===== config.mk =====
export PLATFORM = ihp-sg13g2
export DESIGN_NAME = field_mux_scan
export DESIGN_NICKNAME = d
export VERILOG_FILES = /design/src/rtl/field_mux_pkg.sv /design/src/rtl/field_select.sv /design/src/rtl/field_mux_scan.sv
export SDC_FILE = /design/constraint.sdc
export NUM_CORES = 1
export LEC_CHECK = 0
export BUFFER_PORTS_ARGS = -buffer_cell sg13g2_buf_2
export CAP_MARGIN = 20
export CORE_MARGIN = 25
export CORE_UTILIZATION = 50
export DETAILED_ROUTE_END_ITERATION = 8
export PLACE_DENSITY = 0.74
export SLEW_MARGIN = 10
export SYNTH_ARGS = -nofsm -noshare
export SYNTH_HDL_FRONTEND = slang
export SYNTH_SLANG_ARGS = --single-unit

===== constraint.sdc =====
create_clock -name clk -period 2.45 [get_ports clk]
set_clock_uncertainty 0.2 [all_clocks]
set_input_delay 0.245 -clock clk [delete_from_list [all_inputs] [get_ports clk]]
set_output_delay 0.245 -clock clk [all_outputs]
set_load 0.03 [all_outputs]

===== src/rtl/field_mux_pkg.sv =====
// Shared definitions for the field multiplexer: FSM state encoding and
// the width helpers used to size the field index.
package field_mux_pkg;

    // Controller states: nothing held, one indexed result held, or a
    // held word being stepped through field by field.
    typedef enum logic [1:0] {
        ST_IDLE = 2'd0,
        ST_ONE  = 2'd1,
        ST_SCAN = 2'd2
    } state_t;

    // Ceiling log2, usable in constant expressions.
    function automatic int clog2(input int n);
        int r;
        int v;
        r = 0;
        v = 1;
        while (v < n) begin
            v = v * 2;
            r = r + 1;
        end
        return r;
    endfunction

    // Index width for n fields; a single-field word still needs one bit.
    function automatic int sel_width(input int n);
        return (clog2(n) < 1) ? 1 : clog2(n);
    endfunction

endpackage


===== src/rtl/field_select.sv =====
// Combinational field extractor: returns data[idx*FIELD_W +: FIELD_W],
// or zero with oob set when idx does not name a field of the word.
module field_select
    import field_mux_pkg::*;
#(
    parameter int   DATA_W  = 16,
    parameter int   FIELD_W = 1,
    localparam int  NUM_F   = DATA_W / FIELD_W,
    localparam int  SEL_W   = sel_width(NUM_F)
) (
    input  logic [DATA_W-1:0]  data,
    input  logic [SEL_W-1:0]   idx,
    output logic [FIELD_W-1:0] field,
    output logic               oob
);

    logic [FIELD_W-1:0] fields [NUM_F];

    // Slice the word into its fields once so the mux below is a plain select.
    for (genvar gi = 0; gi < NUM_F; gi++) begin : g_slice
        assign fields[gi] = data[gi*FIELD_W +: FIELD_W];
    end

    // Index decode; the one-bit-wider compare keeps the range test
    // meaningful when NUM_F is an exact power of two.
    always_comb begin
        field = '0;
        oob   = ({1'b0, idx} >= (SEL_W + 1)'(NUM_F));
        for (int f = 0; f < NUM_F; f++) begin
            if (idx == SEL_W'(f)) begin
                field = fields[f];
            end
        end
    end

endmodule


===== src/rtl/field_mux_scan.sv =====
// Registered field multiplexer with valid/ready on both sides. Extracts one
// FIELD_W-bit field from a DATA_W-bit word, either by index (one result per
// word) or by scanning every field of the word in ascending order.
// Optional feature: define FIELD_MUX_PARITY_EN to add out_par, the XOR of
// out_field, registered and held together with it.
module field_mux_scan
    import field_mux_pkg::*;
#(
    parameter int   DATA_W  = 16,
    parameter int   FIELD_W = 1,
    localparam int  NUM_F   = DATA_W / FIELD_W,
    localparam int  SEL_W   = sel_width(NUM_F)
) (
    input  logic               clk,
    input  logic               rst,
    input  logic               in_valid,
    output logic               in_ready,
    input  logic [DATA_W-1:0]  in_data,
    input  logic [SEL_W-1:0]   in_sel,
    input  logic               in_scan,
    output logic               out_valid,
    input  logic               out_ready,
    output logic [FIELD_W-1:0] out_field,
    output logic [SEL_W-1:0]   out_index,
    output logic               out_last,
`ifdef FIELD_MUX_PARITY_EN
    output logic               out_par,
`endif
    output logic               out_err
);

    state_t             state_reg;
    state_t             state_next;
    logic [DATA_W-1:0]  word_reg;
    logic [DATA_W-1:0]  word_next;
    logic [SEL_W-1:0]   index_reg;
    logic [SEL_W-1:0]   index_next;
    logic [FIELD_W-1:0] field_reg;
    logic               valid_reg;
    logic               valid_next;
    logic               last_reg;
    logic               last_next;
    logic               err_reg;
    logic               err_next;
`ifdef FIELD_MUX_PARITY_EN
    logic               par_reg;
`endif

    logic               accept;
    logic               out_hs;
    logic [FIELD_W-1:0] sel_field;
    logic               sel_oob;

    assign accept = in_valid && in_ready;
    assign out_hs = valid_reg && out_ready;

    // A new word may enter only when the result currently shown is being
    // retired this cycle (or nothing is shown at all).
    always_comb begin
        case (state_reg)
            ST_IDLE: in_ready = 1'b1;
            ST_ONE:  in_ready = out_ready;
            ST_SCAN: in_ready = out_ready && last_reg;
            default: in_ready = 1'b0;
        endcase
    end

    // Next word/index/state. Without an accept or an output handshake
    // everything holds, which is what keeps the outputs stable under
    // backpressure.
    always_comb begin
        state_next = state_reg;
        word_next  = word_reg;
        index_next = index_reg;
        if (accept) begin
            word_next = in_data;
            if (in_scan) begin
                state_next = ST_SCAN;
                index_next = '0;
            end else begin
                state_next = ST_ONE;
                index_next = in_sel;
            end
        end else if (out_hs) begin
            if (state_reg == ST_SCAN && !last_reg) begin
                index_next = index_reg + SEL_W'(1);
            end else begin
                state_next = ST_IDLE;
            end
        end
        if (state_reg != ST_IDLE && state_reg != ST_ONE && state_reg != ST_SCAN) begin
            state_next = ST_IDLE;
        end
    end

    // The selector looks at the word and index that will be held after
    // this edge, so the field can be registered alongside them.
    field_select #(
        .DATA_W  (DATA_W),
        .FIELD_W (FIELD_W)
    ) u_select (
        .data  (word_next),
        .idx   (index_next),
        .field (sel_field),
        .oob   (sel_oob)
    );

    // Output flags derived from where the FSM is heading; error only
    // applies to an indexed result, a scan never runs out of range.
    always_comb begin
        valid_next = (state_next != ST_IDLE);
        last_next  = (state_next == ST_ONE) ||
                     (state_next == ST_SCAN && index_next == SEL_W'(NUM_F - 1));
        err_next   = (state_next == ST_ONE) && sel_oob;
    end

    // State and registered outputs; reset discards any transaction in flight.
    always_ff @(posedge clk) begin
        if (rst) begin
            state_reg <= ST_IDLE;
            word_reg  <= '0;
            index_reg <= '0;
            field_reg <= '0;
            valid_reg <= 1'b0;
            last_reg  <= 1'b0;
            err_reg   <= 1'b0;
`ifdef FIELD_MUX_PARITY_EN
            par_reg   <= 1'b0;
`endif
        end else begin
            state_reg <= state_next;
            word_reg  <= word_next;
            index_reg <= index_next;
            field_reg <= sel_field;
            valid_reg <= valid_next;
            last_reg  <= last_next;
            err_reg   <= err_next;
`ifdef FIELD_MUX_PARITY_EN
            par_reg   <= ^sel_field;
`endif
        end
    end

    assign out_valid = valid_reg;
    assign out_field = field_reg;
    assign out_index = index_reg;
    assign out_last  = last_reg;
    assign out_err   = err_reg;
`ifdef FIELD_MUX_PARITY_EN
    assign out_par   = par_reg;
`endif

endmodule

==> key figures, run 1 <==
Clocking
  – Worst-skew pair later-pin latency: 200 ps
  – Post-cts gate resize count: 0
  – Setup bufs post-CTS: 0
  – Num Clock Sinks: 25
  – H-tree levels: 2
  – CTS tree: built
  – Root Driver: buf_4
  – Worst-case clock buffer depth: 2
  – CTS buffer count: 5
  – Worst-path clk slew: 50 ps

Placed design
  – Port-buffer cells: 32
  – Post-DP HPWL: 4960 um
  – RePlAce Congestion: 0.505

Synth
  – Cells after Synth: 208
  – Seq/Total Area, Yosys: 40.3%
  – Main synth FF type: dfrbpq_1
  – Syn avg cell area: 14.6 um^2
  – #FFs+latches synth: 25
  – Yosys warns: 1
  – Syn Std Cell Area: 3040 um^2
  – Library cells used by synthesis: 32

Routing
  – Routed Wire Length: 6130 um
  – Drt via density: 5.83
  – Detail Route Antenna Nets: 0
  – Pre-Repair DR Iteration Count: 4
  – DR DRC count: 0
  – Initial drt markers: 146
  – Wire length per cell: 22.3 um
  – Via total after detailed routing: 1604

Setup path
  – Kind of critical path: reg2reg
  – CP max stage cell: dfrbpq_1
  – Req. time, crit path: 2340 ps
  – Crit start category: flop
  – Crit path max fanout: 8
  – Critical path arrival: 1560 ps
  – Most Frequent Cell on Critical Path: buf_1
  – CP delay by family, top: simple AND/OR/NAND/NOR gates
  – Crit-path max cell delay: 240 ps
  – Critical-path cell list: nand2b_1 -> a22oi_1 -> buf_1 -> buf_1 -> a21oi_2 -> nor4_1 -> a21oi_1 -> and4_1
  – Setup crit end kind: flop
  – WP buf/inv: 2

Floorplanning
  – Die X: 128 um
  – Core Area: 5840 um^2
  – Die ar.: 16400 um^2
  – Die height: 128 um
  – Tap cells: 0
  – # rows: 20
  – I/O Pins: 34
  – Starting Density: 52.0%

STA
  – Fin. max-slew vios: 0
  – Slew margin rel.: 83.4%
  – Fin crit share: 68.1%
  – # setup viols final: 0
  – Sum of negative setup slack: 0 ps
  – Max-fanout violation count: 0
  – Least-Margin Pin Slew: 417 ps
  – Unrepaired setup endpoints after global routing: false
  – Final Hold Fails: 0
  – Fin crit period: 1670 ps
  – Max Freq: 599 MHz

Power
  – Seq pwr share: 64.4%
  – Static Leak: 151 nW
  – Power Internal: 0.735 mW
  – Net Sw Frac: 21.5%
  – Clk network pwr share: 18.3%
  – Comb power frac: 17.3%
  – Worst VDD drop: 1.86 mV
  – Overall power: 0.936 mW
  – PD cells: 260 nW/um^2
  – P_sw: 0.201 mW

Layout
  – Final layout net count: 299
  – Most frequent cells in the layout: nand2_1 (40), buf_2 (32), dfrbpq_1 (25), tiehi (25), a21oi_1 (24)
  – Most common cell after layout, fill and taps aside: nand2_1
  – Area delta synth->final: 18.6%
  – Multi-input gate area: 1670 um^2
  – Max reg flops: 16
  – Filler cells: 335
  – FF/Latch Area: 1220 um^2
  – Antenna Cells: 0
  – Share of cells above drive strength 1: 15.6%

Global route
  – Gr usage total: 5.47%
  – Initial antenna violation count: 0
  – Pin count of the biggest net entering global routing: 9
  – First-pass GRT wire length: 10100 um
  – GR Overflow Total: 0
  – Number of global-route vias before repair: 1679

Run
  – MaxCap Viol Count: 0

Status
  – Status: complete, no violations

Worst hold path
  – Worst min-delay path class: in2reg
power groups by stage:
stage	clock, mW	combinational (mW)	sequential [mW]
6_report	0.172	0.162	0.603
3_5_place_dp	0	0.160	0.611
4_1_cts	0.176	0.160	0.603
5_1_grt	0.193	0.179	0.606
2_1_floorplan	0	0.103	0.616
3_3_place_gp	0	0.158	0.611
final cells by class:
type	count	area share [%]
Sequential cell	25	34.0
Clock inverter	3	0.453
Multi-Input combinational cell	165	46.3
Timing Repair Buffer	48	11.5
Clock buffer	5	2.01
Tie cell	26	5.24
Inverter	3	0.453
stage by stage:
step	area, um^2	setup slack (ps)	utilization, %	cells	hold slack [ps]
floorplan	3210	916	-	232	77.3
global placement	3500	732	59.9	266	90.9
detailed placement	3500	702	59.9	266	90.8
CTS	3590	788	61.4	274	6.04
global route	3600	583	61.7	275	10.2
finish	3600	781	61.7	275	20.2
final timing paths:
| kind | startpoint | end | slack (ps) | cells after the start |
|---|---|---|---|---|
| max | state_reg[0] | out_field | 780 | 8 |
| min | in_data[15] | word_reg[15] | 20 | 3 |
| max reg2reg | state_reg[0] | out_field | 780 | 8 |
| min reg2reg | word_reg[5] | word_reg[5] | 100 | 2 |
cell usage after synthesis, drive strengths merged (6+ instances only):
master / n / share of area [%]
nand2: 41 / 9.9
a21oi: 25 / 7.6
mux2: 10 / 6.0
o21ai: 12 / 3.6
nor2b: 9 / 2.7
nand4: 7 / 2.5
dfrbpq: 25 / 40
buf: 13 / 3.7
nand3: 14 / 4.2
and2: 6 / 1.8
worst reg2reg max path: stages, from the launching register on:
cell and delay (ps):
dfrbpq_1 240, nand2b_1 110, a22oi_1 160, buf_1 190, buf_1 170, a21oi_2 130
nor4_1 170, a21oi_1 90, and4_1 100
cell families after synthesis:
kind of cell / after synthesis / synth area share (%)
buf+inv: 16 / 4.24
other cells: 2 / 0.478
xor+xnor: 5 / 2.39
compound gates: 47 / 15.2
flops: 25 / 40.3
mux: 11 / 7.23
simple gates: 102 / 30.2
repair_timing:
item                       4_1_cts  5_1_grt
setup endpoints to repair        0        0
hold buffers                     0        1
hold endpoints to repair         0        1
layer usage:
layer	wire (um)	up-vias	track usage, %
Metal3	2750	25	8.44
Metal1	-	858	-
Metal2	3250	721	14.1
Metal4	130	0	0
Metal5	0	-	0
Power figures use the tool's default switching activity.
==> run 2, diff against run 1 <==
Clock period 2.45 ns to 1.65 ns, I/O delays scaled along.
==> key figures, run 2 (synthesized netlist as in run 1, its figures left out) <==
Floorplanning
  – Die X: 128 um (unchanged)
  – # rows: 20 (unchanged)
  – Starting Density: 52.0% (unchanged)
  – Die height: 128 um (unchanged)
  – I/O Pins: 34 (unchanged)
  – Core Area: 5840 um^2 (unchanged)
  – Die ar.: 16400 um^2 (unchanged)
  – Tap cells: 0 (unchanged)

STA
  – Max-fanout violation count: 0 (unchanged)
  – Min Hold Slack: 63.6 ps (+43.4 ps)
  – Least-Margin Pin Slew: 320 ps (-97.1 ps)
  – Fin crit period: 1570 ps (-98.6 ps)
  – Fin crit share: 95.2% (+27 points)
  – Slew margin rel.: 87.2% (+3.9 points)
  – Max Freq: 637 MHz (+6.3%)
  – Fin. max-slew vios: 0 (unchanged)
  – Final Hold Fails: 0 (unchanged)
  – Sum of negative setup slack: 0 ps (unchanged)
  – # setup viols final: 0 (unchanged)
  – Setup ws final: 79.9 ps (-701 ps)

Layout
  – Most frequent cells in the layout: nand2_1 (40), buf_2 (36), tiehi (25), buf_1 (25), a21oi_1 (24)
  – Core Util, Final: 68.6% (+6.9 points)
  – Max reg flops: 16 (unchanged)
  – Share of cells above drive strength 1: 17.0% (+1.4 points)
  – Filler cells: 310 (-7.5%)
  – Most common cell after layout, fill and taps aside: nand2_1
  – Area delta synth->final: 31.9%
  – Antenna Cells: 0 (unchanged)
  – Final layout net count: 330 (+10%)

Setup path
  – CP max stage cell: dfrbpq_1
  – Crit start category: flop
  – Critical-path cell list: nand2b_2 -> nor3_2 -> xnor2_1 -> buf_2 -> mux2_1 -> o21ai_1 -> nand4_1 -> and4_1
  – Critical path arrival: 1450 ps (-110 ps)
  – CP delay by family, top: simple AND/OR/NAND/NOR gates
  – Crit path max fanout: 6 (-2)
  – Kind of critical path: reg2reg
  – Crit-path max cell delay: 260 ps (+20 ps)
  – Req. time, crit path: 1530 ps (-810 ps)
  – Setup crit end kind: flop
  – WP buf/inv: 1 (-1)

Routing
  – Wire length per cell: 22.1 um (-0.98%)
  – Metal3 Wirelength: 2990 um (+8.5%)
  – Detail Route Antenna Nets: 0 (unchanged)
  – Detail Route Metal4 WL: 278 um (+110%)
  – Pre-Repair DR Iteration Count: 4 (unchanged)
  – DR top layer: Metal4
  – Post-route Metal2 wirelength: 3490 um (+7.4%)
  – Routed Wire Length: 6760 um (+10%)
  – Initial drt markers: 127 (-13%)
  – Drt via density: 5.69 (-2.4%)
  – DR DRC count: 0 (unchanged)
  – Via total after detailed routing: 1742 (+8.6%)

Clocking
  – Root Driver: buf_4
  – Worst-skew pair later-pin latency: 190 ps (about the same)
  – Num Clock Sinks: 25 (unchanged)
  – Worst-path clk slew: 50 ps (about the same)
  – H-tree levels: 2 (unchanged)
  – CTS tree: built
  – CTS buffer count: 5 (unchanged)
  – Worst-case clock buffer depth: 2 (unchanged)

Placed design
  – Place WS: 1.66 ps (-701 ps)
  – Port-buffer cells: 32 (unchanged)
  – Post-DP HPWL: 5250 um (+5.9%)
  – RePlAce Congestion: 0.511 (+1.3%)

Global route
  – Pin count of the biggest net entering global routing: 9 (unchanged)
  – First-pass GRT wire length: 10600 um (+5.9%)
  – Initial antenna violation count: 0 (unchanged)
  – Gr usage total: 5.76% (+0.29 points)
  – Number of global-route vias before repair: 1776 (+5.8%)
  – GR Overflow Total: 0 (unchanged)

Status
  – Status: complete, no violations

Worst hold path
  – Worst min-delay path class: in2reg

Power
  – Overall power: 1.43 mW (+52%)
  – PD cells: 356 nW/um^2 (+37%)
  – Static Leak: 133 nW (-12%)
  – Worst VDD drop: 2.72 mV (+46%)

Run
  – MaxCap Viol Count: 0 (unchanged)
## run 2: changes by cell type in the layout (fill, tap and decap cells not counted), sizes merged
cell         delta
dlygate4sd3    +16
buf            +15
## run 2: worst reg2reg max path, stage delays in order (launching register included)
cell and delay, ps:
dfrbpq_1 260, nand2b_2 110, nor3_2 150, xnor2_1 120, buf_2 120, mux2_1 170
o21ai_1 90, nand4_1 130, and4_1 120
## run 2: per-stage QoR
stage          instances  cell area (um^2)
2_1_floorplan        232              3210
3_3_place_gp         275              3570
3_5_place_dp         275              3570
4_1_cts              300              3930
5_1_grt              306              4010
6_report             306              4010
## run 2: path summary, 6_finish.rpt
path | from | to | slack (ps) | cells past startpoint
setup / recovery | out_index[0] | out_field | 80 | 8
hold / removal | in_scan | state_reg[1] | 60 | 3
hold reg to reg | word_reg[7] | word_reg[7] | 110 | 2
setup reg to reg | out_index[0] | out_field | 80 | 8
## run 2: where the power goes
group | internal, mW | switching, mW
registers | 0.875 | 0.0219
clock network | 0.117 | 0.132
logic | 0.131 | 0.148
## run 2: cell type report
class	instances	area, um^2	area share (%)
tie cells	26	189	4.71
inverters	3	16.3	0.408
repair buffers	79	800	20.0
clock buffers	5	72.6	1.81
multi-input cells	165	1680	42.0
clock inverters	3	16.3	0.408
flip-flops and latches	25	1230	30.7
## run 2: what timing repair did
| action | in CTS | in global routing |
|---|---|---|
| setup buffers | 0 | 6 |
| setup endpoints to repair | 0 | 7 |
| resized for setup | 0 | 6 |
| hold buffers | 17 | 0 |
| endpoints found under the hold margin | 20 | 0 |
## run 2: routing by layer
| metal | up-vias | track usage [%] |
|---|---|---|
| Metal1 | 923 | - |
| Metal5 | - | 0 |
| Metal2 | 766 | 14.8 |
| Metal3 | 53 | 8.95 |
| Metal4 | 0 | 0 |
==> run 3, diff against run 2 <==
==> constraint.sdc (replaced) <==
create_clock -name clk -period 1.65 [get_ports clk]
set_clock_uncertainty 0.2 [all_clocks]
set_input_delay 0.33 -clock clk [delete_from_list [all_inputs] [get_ports clk]]
set_output_delay 0.33 -clock clk [all_outputs]
set_load 0.03 [all_outputs]
==> key figures, run 3 (synthesized netlist as in run 1, its figures left out) <==
Status
  – Status: complete, no violations

Clocking
  – H-tree levels: 2 (unchanged)
  – Worst-path clk slew: 50 ps (about the same)
  – Worst-case clock buffer depth: 2 (unchanged)
  – CTS buffer count: 5 (unchanged)
  – Num Clock Sinks: 25 (unchanged)
  – Worst-skew pair later-pin latency: 200 ps (about the same)
  – Root Driver: buf_4
  – CTS tree: built

Global route
  – Initial antenna violation count: 0 (unchanged)
  – First-pass GRT wire length: 10800 um (+1.4%)
  – Number of global-route vias before repair: 1792 (+0.90%)
  – GR Overflow Total: 0 (unchanged)
  – Gr usage total: 5.95% (+0.19 points)
  – Pin count of the biggest net entering global routing: 9 (unchanged)

Power
  – PD cells: 371 nW/um^2 (+4.4%)
  – Clk network pwr share: 18.2% (+0.7 points)
  – P_sw: 0.309 mW (+2.5%)
  – Seq pwr share: 63.1% (+0.2 points)
  – Comb power frac: 18.7% (-0.9 points)
  – Net Sw Frac: 21.9% (+0.68 points)
  – Power Internal: 1.11 mW (-1.6%)
  – Worst VDD drop: 5.88 mV (+120%)
  – Static Leak: 141 nW (+5.9%)

Routing
  – DR DRC count: 0 (unchanged)
  – Drt via density: 5.72 (+0.48%)
  – Metal3 Wirelength: 3070 um (+2.6%)
  – Wire length per cell: 22.3 um (+0.84%)
  – Via total after detailed routing: 1716 (-1.5%)
  – Routed Wire Length: 6680 um (-1.1%)
  – Initial drt markers: 102 (-20%)
  – Pre-Repair DR Iteration Count: 4 (unchanged)
  – Post-route Metal2 wirelength: 3360 um (-3.8%)
  – Detail Route Metal4 WL: 255 um (-8.3%)
  – Detail Route Antenna Nets: 0 (unchanged)

Placed design
  – Place WS: -62.4 ps (-64.1 ps)
  – Cells after DPL: 288 (+4.7%)
  – Port-buffer cells: 32 (unchanged)
  – Placement Cell Area: 3670 um^2 (+2.8%)
  – RePlAce Congestion: 0.514 (+0.53%)
  – Post-DP HPWL: 5470 um (+4.2%)

Layout
  – Final layout net count: 324 (-1.8%)
  – Post-route cell area: 3810 um^2 (-4.9%)
  – Max reg flops: 16 (unchanged)
  – Antenna Cells: 0 (unchanged)
  – Filler cells: 323 (+4.2%)
  – Most common cell after layout, fill and taps aside: buf_2
  – Post-Layout Cell Count: 300 (-2.0%)
  – Most frequent cells in the layout: buf_2 (41), nand2_1 (40), buf_1 (32), tiehi (25)
  – Share of cells above drive strength 1: 18.3% (+1.3 points)
  – Area delta synth->final: 25.4%

Setup path
  – Setup crit end kind: flop
  – Req. time, crit path: 1540 ps (about the same)
  – Critical path arrival: 1430 ps (-20 ps)
  – Crit path max fanout: 5 (-1)
  – Worst r2r path cells: 9 (+1)
  – Crit start category: flop
  – Kind of critical path: reg2reg

STA
  – Fin crit period: 1550 ps (-22.7 ps)
  – Setup ws final: 103 ps (+22.7 ps)
  – Max-fanout violation count: 0 (unchanged)
  – Fin crit share: 93.8% (-1.4 points)
  – Least-Margin Pin Slew: 207 ps (-113 ps)
  – Max Freq: 646 MHz (+1.5%)
  – Min Hold Slack: 98.9 ps (+35.2 ps)
  – Slew margin rel.: 91.8% (+4.5 points)
  – Fin. max-slew vios: 0 (unchanged)
  – # setup viols final: 0 (unchanged)
  – Final Hold Fails: 0 (unchanged)

Floorplanning
  – Die ar.: 16400 um^2 (unchanged)
  – Starting Density: 52.0% (unchanged)
  – I/O Pins: 34 (unchanged)
  – Die X: 128 um (unchanged)
  – Core Area: 5840 um^2 (unchanged)
  – # rows: 20 (unchanged)
  – Tap cells: 0 (unchanged)
  – Die height: 128 um (unchanged)

Worst hold path
  – Hold Path Stages: 2 (-1)
  – Worst min-delay path class: in2reg

Run
  – MaxCap Viol Count: 0 (unchanged)
## run 3: cell types whose count changed in the layout (fill, tap and decap cells not counted), sizes merged
cell         delta
dlygate4sd3    -17
buf            +11
## run 3: power groups by stage
stage	logic (mW)	clock network, mW	registers (mW)
final	0.264	0.257	0.893
after global routing	0.293	0.283	0.897
after CTS	0.259	0.265	0.893
after detailed placement	0.257	0	0.905
after global placement	0.253	0	0.904
after floorplan	0.152	0	0.915
## run 3: what timing repair did
action | 4_1_cts | 5_1_grt
setup buffers | 0 | 4
hold buffers | 0 | 0
gates resized for setup | 0 | 6
endpoints found under the setup margin | 0 | 1
## run 3: worst max-delay path, stage by stage, from the launching register on
cell and delay, ps:
dfrbpq_1 180, nand2b_2 110, buf_1 120, or3_1 220
buf_1 90, nand4_1 50, nand4_1 120, o21ai_1 150
nand3_1 100, and4_1 90
## run 3: path summary, 6_finish.rpt
path                start      endpoint  slack, ps
max          state_reg[0]     out_field        100
min reg2reg  word_reg[15]  word_reg[15]        110
min                   rst  out_index[3]        100
max reg2reg  state_reg[0]     out_field        100
## run 3: final cells by class
cell class	instances	area (um^2)	share of cell area [%]
multi-input combinational	165	1690	44.2
sequential	25	1230	32.2
timing repair buffer	73	604	15.9
tie	26	189	4.95
clock buffer	5	72.6	1.90
clock inverter	3	16.3	0.429
inverter	3	16.3	0.429
## run 3: per-stage QoR
stage / total power, mW / util, % / TNS [ps]
2_1_floorplan: 1.07 / - / 0
3_3_place_gp: 1.16 / 62.8 / -50.6
3_5_place_dp: 1.16 / 62.8 / -62.4
4_1_cts: 1.42 / 64.3 / 0
5_1_grt: 1.47 / 65.2 / -12.3
6_report: 1.42 / 65.2 / 0
## run 3: layer usage
layer,track usage [%],share of wire [%],up-vias
Metal3,9.24,46,45
Metal4,0,3.8,0
Metal1,-,-,906
Metal5,0,0,-
Metal2,15.3,50,765
